File: src/rtl/bus_arbiter.sv
// bus_arbiter: round-robin arbiter that sequences one master request at a time onto a decoded slave bus.
// Latency: accept T -> bus_valid_o T+1 -> rsp_valid_o T+3 for a zero-wait hit; a decode miss answers at T+2.
// Backpressure: req_ready_o only while IDLE; the slave stalls via bus_ready_i and bus_rsp_valid_i.
// Build option: define BUS_ARB_TIMEOUT_EN to bound REQ+RSP at TIMEOUT_CYC cycles (ends with err=1).
module bus_arbiter #(
    parameter int unsigned ADDR_W      = 32,
    parameter int unsigned DATA_W      = 32,
    parameter int unsigned N_MASTERS   = 4,
    parameter int unsigned N_SLAVES    = 4,
    parameter int unsigned SLAVE_SIZE  = 32'h1000,
    parameter int unsigned TIMEOUT_CYC = 64
) (
    input  logic                          clk_i,
    input  logic                          rst_i,
    input  logic [N_MASTERS-1:0]          req_valid_i,
    input  logic [N_MASTERS*ADDR_W-1:0]   req_addr_i,
    input  logic [N_MASTERS-1:0]          req_we_i,
    input  logic [N_MASTERS*DATA_W-1:0]   req_wdata_i,
    output logic [N_MASTERS-1:0]          req_ready_o,
    output logic [N_MASTERS-1:0]          rsp_valid_o,
    output logic [DATA_W-1:0]             rsp_rdata_o,
    output logic                          rsp_err_o,
    output logic                          bus_valid_o,
    output logic [N_SLAVES-1:0]           bus_sel_o,
    output logic [ADDR_W-1:0]             bus_addr_o,
    output logic                          bus_we_o,
    output logic [DATA_W-1:0]             bus_wdata_o,
    input  logic                          bus_ready_i,
    input  logic                          bus_rsp_valid_i,
    input  logic [DATA_W-1:0]             bus_rsp_rdata_i
);

    localparam int unsigned MW    = $clog2(N_MASTERS);
    localparam int unsigned OFF_W = $clog2(SLAVE_SIZE);

    typedef enum logic [2:0] {IDLE, REQ, RSP, ERR, DONE} state_t;

    // Everything about the accepted request that the bus side needs later.
    typedef struct packed {
        logic [ADDR_W-1:0]   offs;
        logic [N_SLAVES-1:0] sel;
        logic                we;
        logic [DATA_W-1:0]   wdata;
        logic [MW-1:0]       gnt;
    } req_t;

    state_t            state_q, state_d;
    req_t              req_q, req_d;
    logic [MW-1:0]     rr_ptr_q, rr_ptr_d;
    logic [DATA_W-1:0] rdata_q, rdata_d;
    logic              err_q, err_d;

    logic              gnt_vld;
    logic [MW-1:0]     gnt_idx;
    logic [MW-1:0]     cand;
    logic [ADDR_W-1:0] gnt_addr;
    logic [ADDR_W-1:0] slv_idx;
    logic              dec_hit;
    logic [N_SLAVES-1:0] dec_sel;
    logic [MW-1:0]     rr_next;
    logic              bus_act;

`ifdef BUS_ARB_TIMEOUT_EN
    localparam int unsigned TW = $clog2(TIMEOUT_CYC + 1);
    logic [TW-1:0] to_cnt_q, to_cnt_d;
    logic          to_hit;
    // Counter value k means the transfer has spent k cycles in REQ/RSP before this one.
    assign to_hit = (to_cnt_q == TW'(TIMEOUT_CYC - 1));
`else
    logic unused_timeout_cfg;
    assign unused_timeout_cfg = ^TIMEOUT_CYC;
`endif

    // Pick the first requester at or after rr_ptr_q, wrapping around the master list.
    always_comb begin
        gnt_vld = 1'b0;
        gnt_idx = '0;
        cand    = '0;
        for (int i = 0; i < int'(N_MASTERS); i++) begin
            cand = MW'((int'(rr_ptr_q) + i) % int'(N_MASTERS));
            if (!gnt_vld && req_valid_i[cand]) begin
                gnt_vld = 1'b1;
                gnt_idx = cand;
            end
        end
    end

    assign gnt_addr = req_addr_i[int'(gnt_idx) * int'(ADDR_W) +: ADDR_W];

    // Uniform map: the window index is simply the address above the offset bits.
    assign slv_idx = gnt_addr >> OFF_W;
    assign dec_hit = (slv_idx < ADDR_W'(N_SLAVES));

    // One-hot select; stays all-zero on a miss because no index matches.
    always_comb begin
        dec_sel = '0;
        for (int k = 0; k < int'(N_SLAVES); k++) begin
            dec_sel[k] = (slv_idx == ADDR_W'(k));
        end
    end

    assign rr_next = (req_q.gnt == MW'(N_MASTERS - 1)) ? '0 : req_q.gnt + 1'b1;

    // Next-state and accept logic; grants are blocked while reset is held so no master sees a phantom accept.
    always_comb begin
        state_d     = state_q;
        req_d       = req_q;
        rr_ptr_d    = rr_ptr_q;
        rdata_d     = rdata_q;
        err_d       = err_q;
        req_ready_o = '0;
`ifdef BUS_ARB_TIMEOUT_EN
        to_cnt_d    = to_cnt_q;
`endif
        case (state_q)
            IDLE: begin
                if (gnt_vld && !rst_i) begin
                    req_ready_o[gnt_idx] = 1'b1;
                    req_d.offs  = gnt_addr & ADDR_W'(SLAVE_SIZE - 1);
                    req_d.sel   = dec_sel;
                    req_d.we    = req_we_i[gnt_idx];
                    req_d.wdata = req_wdata_i[int'(gnt_idx) * int'(DATA_W) +: DATA_W];
                    req_d.gnt   = gnt_idx;
                    state_d     = dec_hit ? REQ : ERR;
`ifdef BUS_ARB_TIMEOUT_EN
                    to_cnt_d    = '0;
`endif
                end
            end
            REQ: begin
`ifdef BUS_ARB_TIMEOUT_EN
                if (to_hit) begin
                    rdata_d = '0;
                    err_d   = 1'b1;
                    state_d = DONE;
                end else begin
                    to_cnt_d = to_cnt_q + 1'b1;
                    if (bus_ready_i) begin
                        state_d = RSP;
                    end
                end
`else
                if (bus_ready_i) begin
                    state_d = RSP;
                end
`endif
            end
            RSP: begin
                // A response arriving on the last allowed cycle still wins over the timeout.
                if (bus_rsp_valid_i) begin
                    rdata_d = bus_rsp_rdata_i;
                    err_d   = 1'b0;
                    state_d = DONE;
                end
`ifdef BUS_ARB_TIMEOUT_EN
                else if (to_hit) begin
                    rdata_d = '0;
                    err_d   = 1'b1;
                    state_d = DONE;
                end else begin
                    to_cnt_d = to_cnt_q + 1'b1;
                end
`endif
            end
            ERR: begin
                rdata_d = '0;
                err_d   = 1'b1;
                state_d = DONE;
            end
            DONE: begin
                rr_ptr_d = rr_next;
                state_d  = IDLE;
            end
            default: begin
                state_d = IDLE;
            end
        endcase
    end

    // State, latched request, pointer and response registers.
    always_ff @(posedge clk_i) begin
        if (rst_i) begin
            state_q  <= IDLE;
            req_q    <= '0;
            rr_ptr_q <= '0;
            rdata_q  <= '0;
            err_q    <= 1'b0;
        end else begin
            state_q  <= state_d;
            req_q    <= req_d;
            rr_ptr_q <= rr_ptr_d;
            rdata_q  <= rdata_d;
            err_q    <= err_d;
        end
    end

`ifdef BUS_ARB_TIMEOUT_EN
    // Watchdog counter for the bus phases.
    always_ff @(posedge clk_i) begin
        if (rst_i) begin
            to_cnt_q <= '0;
        end else begin
            to_cnt_q <= to_cnt_d;
        end
    end
`endif

    // Bus fields are shown only while a hit is in flight, so misses and idle cycles stay quiet.
    assign bus_act     = (state_q == REQ) || (state_q == RSP);
    assign bus_valid_o = (state_q == REQ);
    assign bus_sel_o   = bus_act ? req_q.sel   : '0;
    assign bus_addr_o  = bus_act ? req_q.offs  : '0;
    assign bus_we_o    = bus_act ? req_q.we    : 1'b0;
    assign bus_wdata_o = bus_act ? req_q.wdata : '0;

    // Single-cycle response pulse back to the granted master.
    always_comb begin
        rsp_valid_o = '0;
        if (state_q == DONE) begin
            rsp_valid_o[req_q.gnt] = 1'b1;
        end
    end

    assign rsp_rdata_o = rdata_q;
    assign rsp_err_o   = err_q;

endmodule

File: config.mk
export PLATFORM = ihp-sg13g2
export DESIGN_NAME = bus_arbiter
export DESIGN_NICKNAME = d
export VERILOG_FILES = /design/src/rtl/bus_arbiter.sv
export SDC_FILE = /design/constraint.sdc
export NUM_CORES = 1
export LEC_CHECK = 0
export CAP_MARGIN = 20
export CORE_ASPECT_RATIO = 1.75
export CORE_MARGIN = 17
export CORE_UTILIZATION = 30
export DETAILED_ROUTE_END_ITERATION = 8
export DONT_BUFFER_PORTS = 1
export PLACE_DENSITY_LB_ADDON = 0.15
export SLEW_MARGIN = 5
export SYNTH_ARGS = -nofsm -noshare
export SYNTH_HDL_FRONTEND = slang
export SYNTH_SLANG_ARGS = --single-unit
export TNS_END_PERCENT = 30
File: constraint.sdc
create_clock -name clk_i -period 2.9 [get_ports clk_i]
set_clock_uncertainty 0.05 [all_clocks]
set_input_delay 0.145 -clock clk_i [delete_from_list [all_inputs] [get_ports clk_i]]
set_output_delay 0.145 -clock clk_i [all_outputs]
set_load 0.005 [all_outputs]
After elaboration in Yosys (flattened, before gate mapping). Index checks and enable logic that the tools add are counted.

Add/subtract/negate cells: 4. $lt $le $gt $ge: 9. Eq/ne operators: 11. Shifts and indexed selects: 2. Multiplexer cells: 39. Reduce and logical (&&, ||, !) cells: 17.

Operators by type and width (count): indexed part select 128 x 8 -> 32 bit (2); 2-to-1 mux 32 bit (2); one-hot mux 32 bit (2 select lines) (1); == test 20 x 2 -> 1 bit, second input constant (2); zero test 32 bit (1); == test 20 x 1 -> 1 bit, second input constant (1); < comparator 20 x 3 -> 1 bit, second input constant (1); < comparator 2 x 3 -> 1 bit, second input constant (6); 2-to-1 mux 4 bit (4); 2-to-1 mux 1 bit (13); 2-to-1 mux 12 bit (1); 2-to-1 mux 2 bit (6); one-hot mux 3 bit (4 select lines) (1); binary-select mux 1 bit (select 2 bit) (5); 2-to-1 mux 3 bit (3); == test 3 x 2 -> 1 bit, second input constant (2); logical AND 1 bit (6); adder 2 x 1 -> 2 bit, second input constant (2); adder 2 bit, second input constant (2); demux 1 bit (select 2 bit) (2); greater-or-equal comparator 2 x 1 -> 1 bit, second input constant (2); zero test 1 bit (4); inequality test 2 bit, second input constant (2); AND reduction 2 bit (2); 9 further kinds (9).

Register bits after elaboration: 89. Input port bits: 300. Output and inout bits: 111. Word-level logic and storage cells: 91.

Logic depth before layout (Yosys ltp). Gate-level depths: netlist of run 1.

Depth after elaboration: 18. Mapped depth: 9. Gate-level depth less buffers: 7.

Least setup slack after synthesis of run 1. No wires, ideal clock.

Kind: flip-flop to flip-flop. From: register rr_ptr_q[1]. To: register req_q[11] (netlist bit). Library setup time: 122 ps. Arrival time: 990 ps. Required time: 2728 ps. Setup slack: 1738 ps. Stages on the path, launching flop included: 9. Cell sequence: dfrbpq_1 -> nand2b_1 -> a21oi_2 -> nor3_2 -> buf_8 -> buf_8 -> mux4_1 -> nand2_1 -> o21ai_1.

Longest elaborated chain between the ends: 14. Elaborated cells on any way between the ends: 28. Those cells by class: add/sub (3); shift (1); mux (16); reduce/logical (8).

Ends and longest elaborated chain: start: declaration (line 49) `logic [MW-1:0] rr_ptr_q, rr_ptr_d;`; start signal: assignment (line 191) `rr_ptr_q <= rr_ptr_d;`; branches (longest 14 deep; another with adder 2 x 1 -> 2 bit); end signal: assignment (line 190) `req_q <= req_d;`; end: declaration (line 48) `req_t req_q, req_d;`.

Several ways; the timed one is not identified. The select of a mux whose other input is x is not followed. A chain may end at the register's enable or synchronous reset.

Final worst setup path of run 1.
From: register rr_ptr_q[1]. To: output port req_ready_o[3].

Longest elaborated chain between the ends: 18. Elaborated cells on any way between the ends: 33. Those cells by class: add/sub (3); order compare (2); mux (20); reduce/logical (8).

Ends and longest elaborated chain: branches (longest 16 deep; another with < comparator 2 x 3 -> 1 bit); 2-to-1 mux 4 bit * (line 117) `if (gnt_vld && !rst_i) begin`; 2-to-1 mux 4 bit * (line 115) `case (state_q)`; end: declaration (line 19) `output logic [N_MASTERS-1:0] req_ready_o,`.

Mark *: on every way between the ends. The select of a mux whose other input is x is not followed.

==> impl_results.md, run 1 <==
- Slew headroom: 86.1%
- Post-CTS Setup Inserts: 0
- Total number of vias: 4517
- Synth Cell Area: 0.0103 sq mm
- Initial Util: ~31%
- Seq/Total Area, Yosys: 42.2%
- Syn. warnings: 1
- Clk Latency, worst-skew pair: 300 ps
- Clock Tree Buf Depth: 2
- Max-cap viol count: 0
- Syn_area_per_cell: 18.1 sq um
- Final number of hold-violating endpoints: 0
- Tot GR Track Use: 7.97%
- IO Pins: 411
- Worst path required time: between 2000 and 3000 ps
- Worst-path clk slew: 30 ps
- FP Rows: 64
- Root Driver: buf_8
- Die extent in x: around 170 um
- Die Height: 280 um
- Outcome: complete, but fails checks
- #FFs+latches synth: 89
- N_taps: 0
- Metal4 wire length: ~350 um
- WS Path Type: reg -> out
- Cell Pwr Density: between 300 and 400 mW/mm^2
- Post-DR vias/cell: 6.16
- Peak Freq: 470 MHz
- Area delta synth->final: 18.1%
- Metal3 Wirelength: 14200 um
- Hold Path Class: in -> reg
- Yosys cell types: 34
- PnR worst setup slack: approximately 770 ps
- Hold Buf Count CTS: 36
- Critical path peak fanout: 8
- Share of cells above drive strength 1: 5.32%
- Reg2Reg Setup Slack: ~880 ps
- Design area: 0.0122 sq mm
- Sink Count: 89
- Post-synthesis cell count: 571
- First-pass iteration count of the detailed router: 4
- Congestion Overflow GR: 0
- R2R cell count: 10
- ANT nets after route: 0
- First-pass GRT wire length: 41500 um
- Routability congestion estimate: between 0.6 and 0.7
- Worst flop-to-flop path startpoint: rr_ptr_q[1]
- Post_cts resized: 0
- PortBufs: 0
- Die area: 0.0487 sq mm
- Total CTS buffers: 17
- Total Wirelength: 29600 um
- DP Area: 0.0107 sq mm
- Commonest non-fill, non-tap cells in the layout: dfrbpq_1 (89), tiehi (89), buf_1 (57), o21ai_1 (56), nand2_1 (55)
- N_diodes: 0
- Hold EP: state_q[1]
- Final min period: 2130 ps
- Dpl hpwl: 24100 um
- DRC: 0
- Worst VDD drop: 3.18 mV
- Core Region: 0.0338 sq mm
- CTS H-tree depth: 4
- Setup TNS: 0 ps
- DRT iter0 DRCs: 241
- Slew at the pin closest to its max-slew limit: 348 ps
- CP Capture Type: output pin
- Pre-CTS setup slack: approximately 910 ps
- Wire per inst: between 40 and 50 um
- Crit share post-route: 73.4%
- NumNets Final: 1028
- Hold path depth: 3
- Slew Limit Fails: 0
- Setup Viol. Count Final: 0
- RSZ-0062 raised after global routing: no
- Largest net degree at the start of global routing: 82
- Failing checks: fanout limit
- Static Leak: 1410 nW
- Worst Path Arrival: 1930 ps
- WL Metal2: 15000 um
- Hold path start: bus_ready_i
- Startpoint Class: flip-flop
- Vias in the first global route: 4922
- Capturing point of the worst reg2reg path: req_q[28]
- CTS tree: built
- Initial antenna violation count: 0
- Max-fanout violation count: 1
-- report_power, final --
part,switching [mW],internal (mW)
combinational,0.300,0.303
sequential,0.0602,1.87
clock,0.404,0.833
-- registers in the layout, summed over array words and instances, names as in the netlist --
signal       cells
rsp_rdata_o     32
req_q           51
rr_ptr_q         2
state_q          3
rsp_err_o        1
-- cell type report --
type	count	area, sq um
clock inverter	7	38.1
tie	109	791
multi-input combinational	404	5110
fill	2183	21600
inverter	7	38.1
sequential	89	4360
clock buffer	17	749
timing repair buffer	100	1120
-- cells by family (layout without fill, tap and decap cells) --
family                    after synthesis  in the layout  synth area share, %
AOI/OAI and AO/OA                      99             99                 9.36
xor gates and xnor gates                2              2                0.281
buffers and inverters                  76            131                 8.25
DFF                                    89             89                 42.2
muxes                                  47             47                 17.3
other                                   2            109                0.140
and+or+nand+nor                       256            256                 22.5
-- per-stage QoR --
stage | utilization, % | hold WS (ps) | power (mW) | instances
2_1_floorplan | - | 223 | 2.42 | 678
3_3_place_gp | 31.7 | 230 | 2.49 | 658
3_5_place_dp | 31.7 | 227 | 2.50 | 658
4_1_cts | 35.8 | 21.7 | 3.82 | 718
5_1_grt | 36.1 | 46.9 | 3.93 | 733
6_report | 36.1 | 33.0 | 3.77 | 733
-- critical path, cell delays in order, from the launching register on --
cell      delay, ps
dfrbpq_1        250
nand2b_1        110
a21oi_2          80
nor3_2          290
buf_1           370
buf_1           260
nand2_1         150
nor2_1          130
-- worst max path at each step --
stage | from | to | slack (ps) | depth (start not counted)
after detailed placement | rr_ptr_q[1] | req_q[28] | 910 | 10
after global routing | rr_ptr_q[1] | req_ready_o[3] | 640 | 7
after global placement | rr_ptr_q[1] | req_q[28] | 980 | 10
final | rr_ptr_q[1] | req_ready_o[3] | 770 | 7
after CTS | rr_ptr_q[1] | req_ready_o[3] | 760 | 7
after floorplan | rr_ptr_q[1] | req_q[11] | 1740 | 8
-- routing by layer --
metal,vias to the layer above,global-route usage (%),part of all wire [%]
Metal1,2343,-,-
Metal5,-,0,0
Metal3,51,13.3,48
Metal2,2123,19.3,51
Metal4,0,0,1.2
-- synthesized netlist by cell type (all sizes together) --
library cell / number / area (sq um)
nor3: 9 / 118
buf: 69 / 815
or4: 4 / 58.1
o21ai: 56 / 508
and4: 2 / 30.8
nand2: 58 / 432
and3: 1 / 12.7
nand2b: 47 / 426
nor2: 46 / 337
dfrbpq: 89 / 4360
nand3b: 8 / 102
tiehi: 1 / 7.26
nand3: 7 / 63.5
or3: 2 / 25.4
mux4: 47 / 1790
nor2b: 3 / 27.2
tielo: 1 / 7.26
nor4: 16 / 207
or2: 1 / 9.07
a21oi: 10 / 102
inv: 7 / 38.1
xnor2: 2 / 29.0
a22oi: 33 / 358
and2: 52 / 472
Power figures use the tool's default switching activity.
==> inputs of run 2 (changes only) <==
--- a/config.mk
+++ b/config.mk
@@ -5,6 +5,7 @@
 export SDC_FILE = /design/constraint.sdc
 export NUM_CORES = 1
 export LEC_CHECK = 0
+export ABC_AREA = 1
 export CAP_MARGIN = 20
 export CORE_ASPECT_RATIO = 1.75
 export CORE_MARGIN = 17
==> constraint.sdc (replaced) <==
create_clock -name clk_i -period 2.1 [get_ports clk_i]
set_clock_uncertainty 0.05 [all_clocks]
set_input_delay 0.105 -clock clk_i [delete_from_list [all_inputs] [get_ports clk_i]]
set_output_delay 0.105 -clock clk_i [all_outputs]
set_load 0.005 [all_outputs]
==> impl_results.md, run 2 <==
- Total CTS buffers: 17 (unchanged)
- PnR worst setup slack: 173 ps (-598 ps)
- Commonest non-fill, non-tap cell in the layout: dlygate4sd3_1
- Post-DR vias/cell: 5.70 (-7.5%)
- Slowest-stage cell, CP: dfrbpq_1
- Failing checks: fanout limit
- Cell Int Power: 5.19 mW (+73%)
- FILL cells: 2215 (+1.5%)
- Logic pwr share: 35.8% (+20 points)
- Synth Cell Area: 0.0111 sq mm (+7.2%)
- Setup TNS: 0 ps (unchanged)
- Pre-CTS setup slack: 103 ps (-804 ps)
- Yosys cell types: 33 (-2.9%)
- Syn. warnings: 1 (unchanged)
- Slew headroom: 82.8% (-3.3 points)
- Worst-path clk slew: 30 ps (about the same)
- Critical path's top delay family: simple AND/OR/NAND/NOR gates
- Largest Register: req_q
- Reg2Reg Setup Slack: 170 ps (-710 ps)
- Hold Path Class: in -> reg
- First-pass GRT wire length: 52600 um (+27%)
- Tot GR Track Use: 9.14% (+1.2 points)
- Sequential share of power: 41.1% (-10 points)
- Synth top area cells: dfrbpq_1 (39%), nand2_1 (10%), nor2_1 (8.0%)
- Startpoint Class: flip-flop
- Peak Freq: 519 MHz
- N_diodes: 0 (unchanged)
- DRT iter0 DRCs: 375 (+56%)
- Synth area leader: dfrbpq_1
- Slew Limit Fails: 0 (unchanged)
- Sw frac: 29.7% (+9.4 points)
- Final Non-Filler Cells: 1162 (+59%)
- Clk Latency, worst-skew pair: 300 ps (about the same)
- CP Capture Type: flip-flop
- CTS H-tree depth: 4 (unchanged)
- Sink Count: 89 (unchanged)
- DRC: 0 (unchanged)
- Area delta synth->final: 42.7%
- Max reg flops: 51 (unchanged)
- Worst path required time: 2230 ps (-480 ps)
- Clock Tree Buf Depth: 2 (unchanged)
- CP peak stage delay: 230 ps (-140 ps)
- Slew at the pin closest to its max-slew limit: 431 ps (+83.8 ps)
- Cell Pwr Density: 467 mW/mm^2 (+51%)
- Worst VDD drop: 3.64 mV (+14%)
- Root Driver: buf_8
- Dpl hpwl: 27400 um (+13%)
- Core Region: 0.0362 sq mm (+7.0%)
- Cell count after placement: 919 (+40%)
- Most numerous cell in the Yosys netlist: nand2_1
- Wire per inst: 32.0 um (-21%)
- Final number of hold-violating endpoints: 0 (unchanged)
- Static Leak: 1380 nW (-1.6%)
- RSZ-0062 raised after global routing: no
- Final min period: 1930 ps
- Worst Path Arrival: 2060 ps (+130 ps)
- Post-synthesis cell count: 813 (+42%)
- Final core occ: 43.7% (+7.6 points)
- Critical path buffers and inverters: 4 (+2)
- Die Height: 288 um (+3.1%)
- Seq/Total Area, Yosys: 39.3% (-2.8 points)
- Crit share post-route: ~92%
- Top cell type's share of synthesized area: 39.3% (-2.8 points)
- Initial antenna violation count: 0 (unchanged)
- Vias in the first global route: 6754 (+37%)
- Share of cells above drive strength 1: 11.9% (+6.6 points)
- Commonest non-fill, non-tap cells in the layout: dlygate4sd3_1 (212), nand2_1 (156), nor2_1 (121), dfrbpq_1 (89), tiehi (89)
- Outcome: complete, but fails checks
- WS Path Type: reg -> reg
- FP Rows: 66 (+3.1%)
- Psw: 2.19 mW (+190%)
- #FFs+latches synth: 89 (unchanged)
- IO Pins: 411 (unchanged)
- Syn_area_per_cell: 13.6 sq um (-25%)
- Hold WS: 1.73 ps (-31.2 ps)
- PortBufs: 0 (unchanged)
- Worst path cell trace: buf_2 > xnor2_1 > nor2_2 > nor2_2 > nand2_1 > nand3_1 > nand2_2 > nand2_2 > inv_8 > buf_2 > buf_1 > a22oi_1 > nand3_1 > and2_1
- Max-fanout violation count: 1 (unchanged)
- Total Wirelength: 37200 um (+26%)
- Die area: 0.0517 sq mm (+6.1%)
- N_taps: 0 (unchanged)
- Total number of vias: 6622 (+47%)
- DP Area: 0.0115 sq mm (+7.1%)
- Congestion Overflow GR: 0 (unchanged)
- Ys flop type: dfrbpq_1
- NumNets Final: 1457 (+42%)
- Setup Viol. Count Final: 0 (unchanged)
- Max-cap viol count: 0 (unchanged)
- Die extent in x: 179 um (+2.9%)
- PnR Total Power: 7.38 mW (+96%)
- Initial Util: 30.6% (+0.060 points)
- Routability congestion estimate: 0.631 (-3.7%)
- Design area: 0.0158 sq mm (+30%)
- Most frequent cells after synthesis: nand2_1 (157), nor2_1 (122), dfrbpq_1 (89)
- ANT nets after route: 0 (unchanged)
- Clock network power share: 23.2% (-9.7 points)
- Largest net degree at the start of global routing: 40 (-51%)
- First-pass iteration count of the detailed router: 4 (unchanged)
- CTS tree: built
- Critical path peak fanout: 8 (unchanged)
## run 2: cell types whose count changed in the layout (fill, tap and decap cells not counted), moves of 19 or more
cell           previous run  this run
nand2_1                  55       156
mux4_1                   47         0
a22oi_1                  33        52
and2_1                   52        12
nor2b_1                   3        40
nand4_1                   0        35
inv_1                    14        36
nor2_2                    1        35
nor2_1                   45       121
dlygate4sd3_1            36       212
nand2_2                   3        46
nand2b_1                 47         0
## run 2: logic make-up (layout without fill, tap and decap cells)
group                     after synthesis  in the layout  synth area share, %
and+or+nand+nor                       496            496                 38.6
AOI/OAI and AO/OA                     117            117                 10.7
xor gates and xnor gates                2              2                0.262
buffers and inverters                 107            349                 11.0
DFF                                    89             89                 39.3
other                                   2            109                0.131
## run 2: worst reg2reg max path, stage by stage (launching register included)
cell,delay (ps)
dfrbpq_1,230
buf_2,150
xnor2_1,180
nor2_2,80
nor2_2,80
nand2_1,60
nand3_1,50
nand2_2,110
nand2_2,110
inv_8,60
buf_2,130
buf_1,170
a22oi_1,130
nand3_1,130
and2_1,100
## run 2: area by class of cell
| type | instances | area, sq um | share of cell area (%) |
|---|---|---|---|
| clock buffer | 17 | 749 | 4.74 |
| multi-input combinational | 615 | 5500 | 34.7 |
| tie | 109 | 791 | 5.00 |
| inverter | 33 | 212 | 1.34 |
| sequential | 89 | 4360 | 27.6 |
| clock inverter | 7 | 38.1 | 0.241 |
| timing repair buffer | 292 | 4170 | 26.4 |
## run 2: final timing paths
kind / endpoint / start / cells past startpoint
worst max register to register: req_q[18] / rr_ptr_q[0] / 14
worst min-delay path: req_q[13] / req_wdata_i[107] / 4
worst min register to register: req_q[38] / req_q[38] / 2
worst max-delay path: req_q[18] / rr_ptr_q[0] / 14
## run 2: layer usage
metal	wire (um)	track usage, %
Metal2	19400	22.1
Metal3	16600	14.8
Metal4	1190	0.291
Metal5	0	0
## run 2: power groups by stage
stage | combinational, mW | sequential [mW] | clock, mW
floorplan | 1.90 | 3.00 | 0
global placement | 2.20 | 3.06 | 0
detailed placement | 2.19 | 3.06 | 0
CTS | 2.55 | 3.04 | 1.76
global route | 2.94 | 3.07 | 1.82
finish | 2.64 | 3.03 | 1.71
## run 2: timing repair
| action | CTS | global route |
|---|---|---|
| gates resized for setup | 0 | 6 |
| setup endpoints to repair | 0 | 30 |
| setup buffers | 0 | 4 |
| hold buffers | 189 | 23 |
| endpoints found under the hold margin | 89 | 21 |
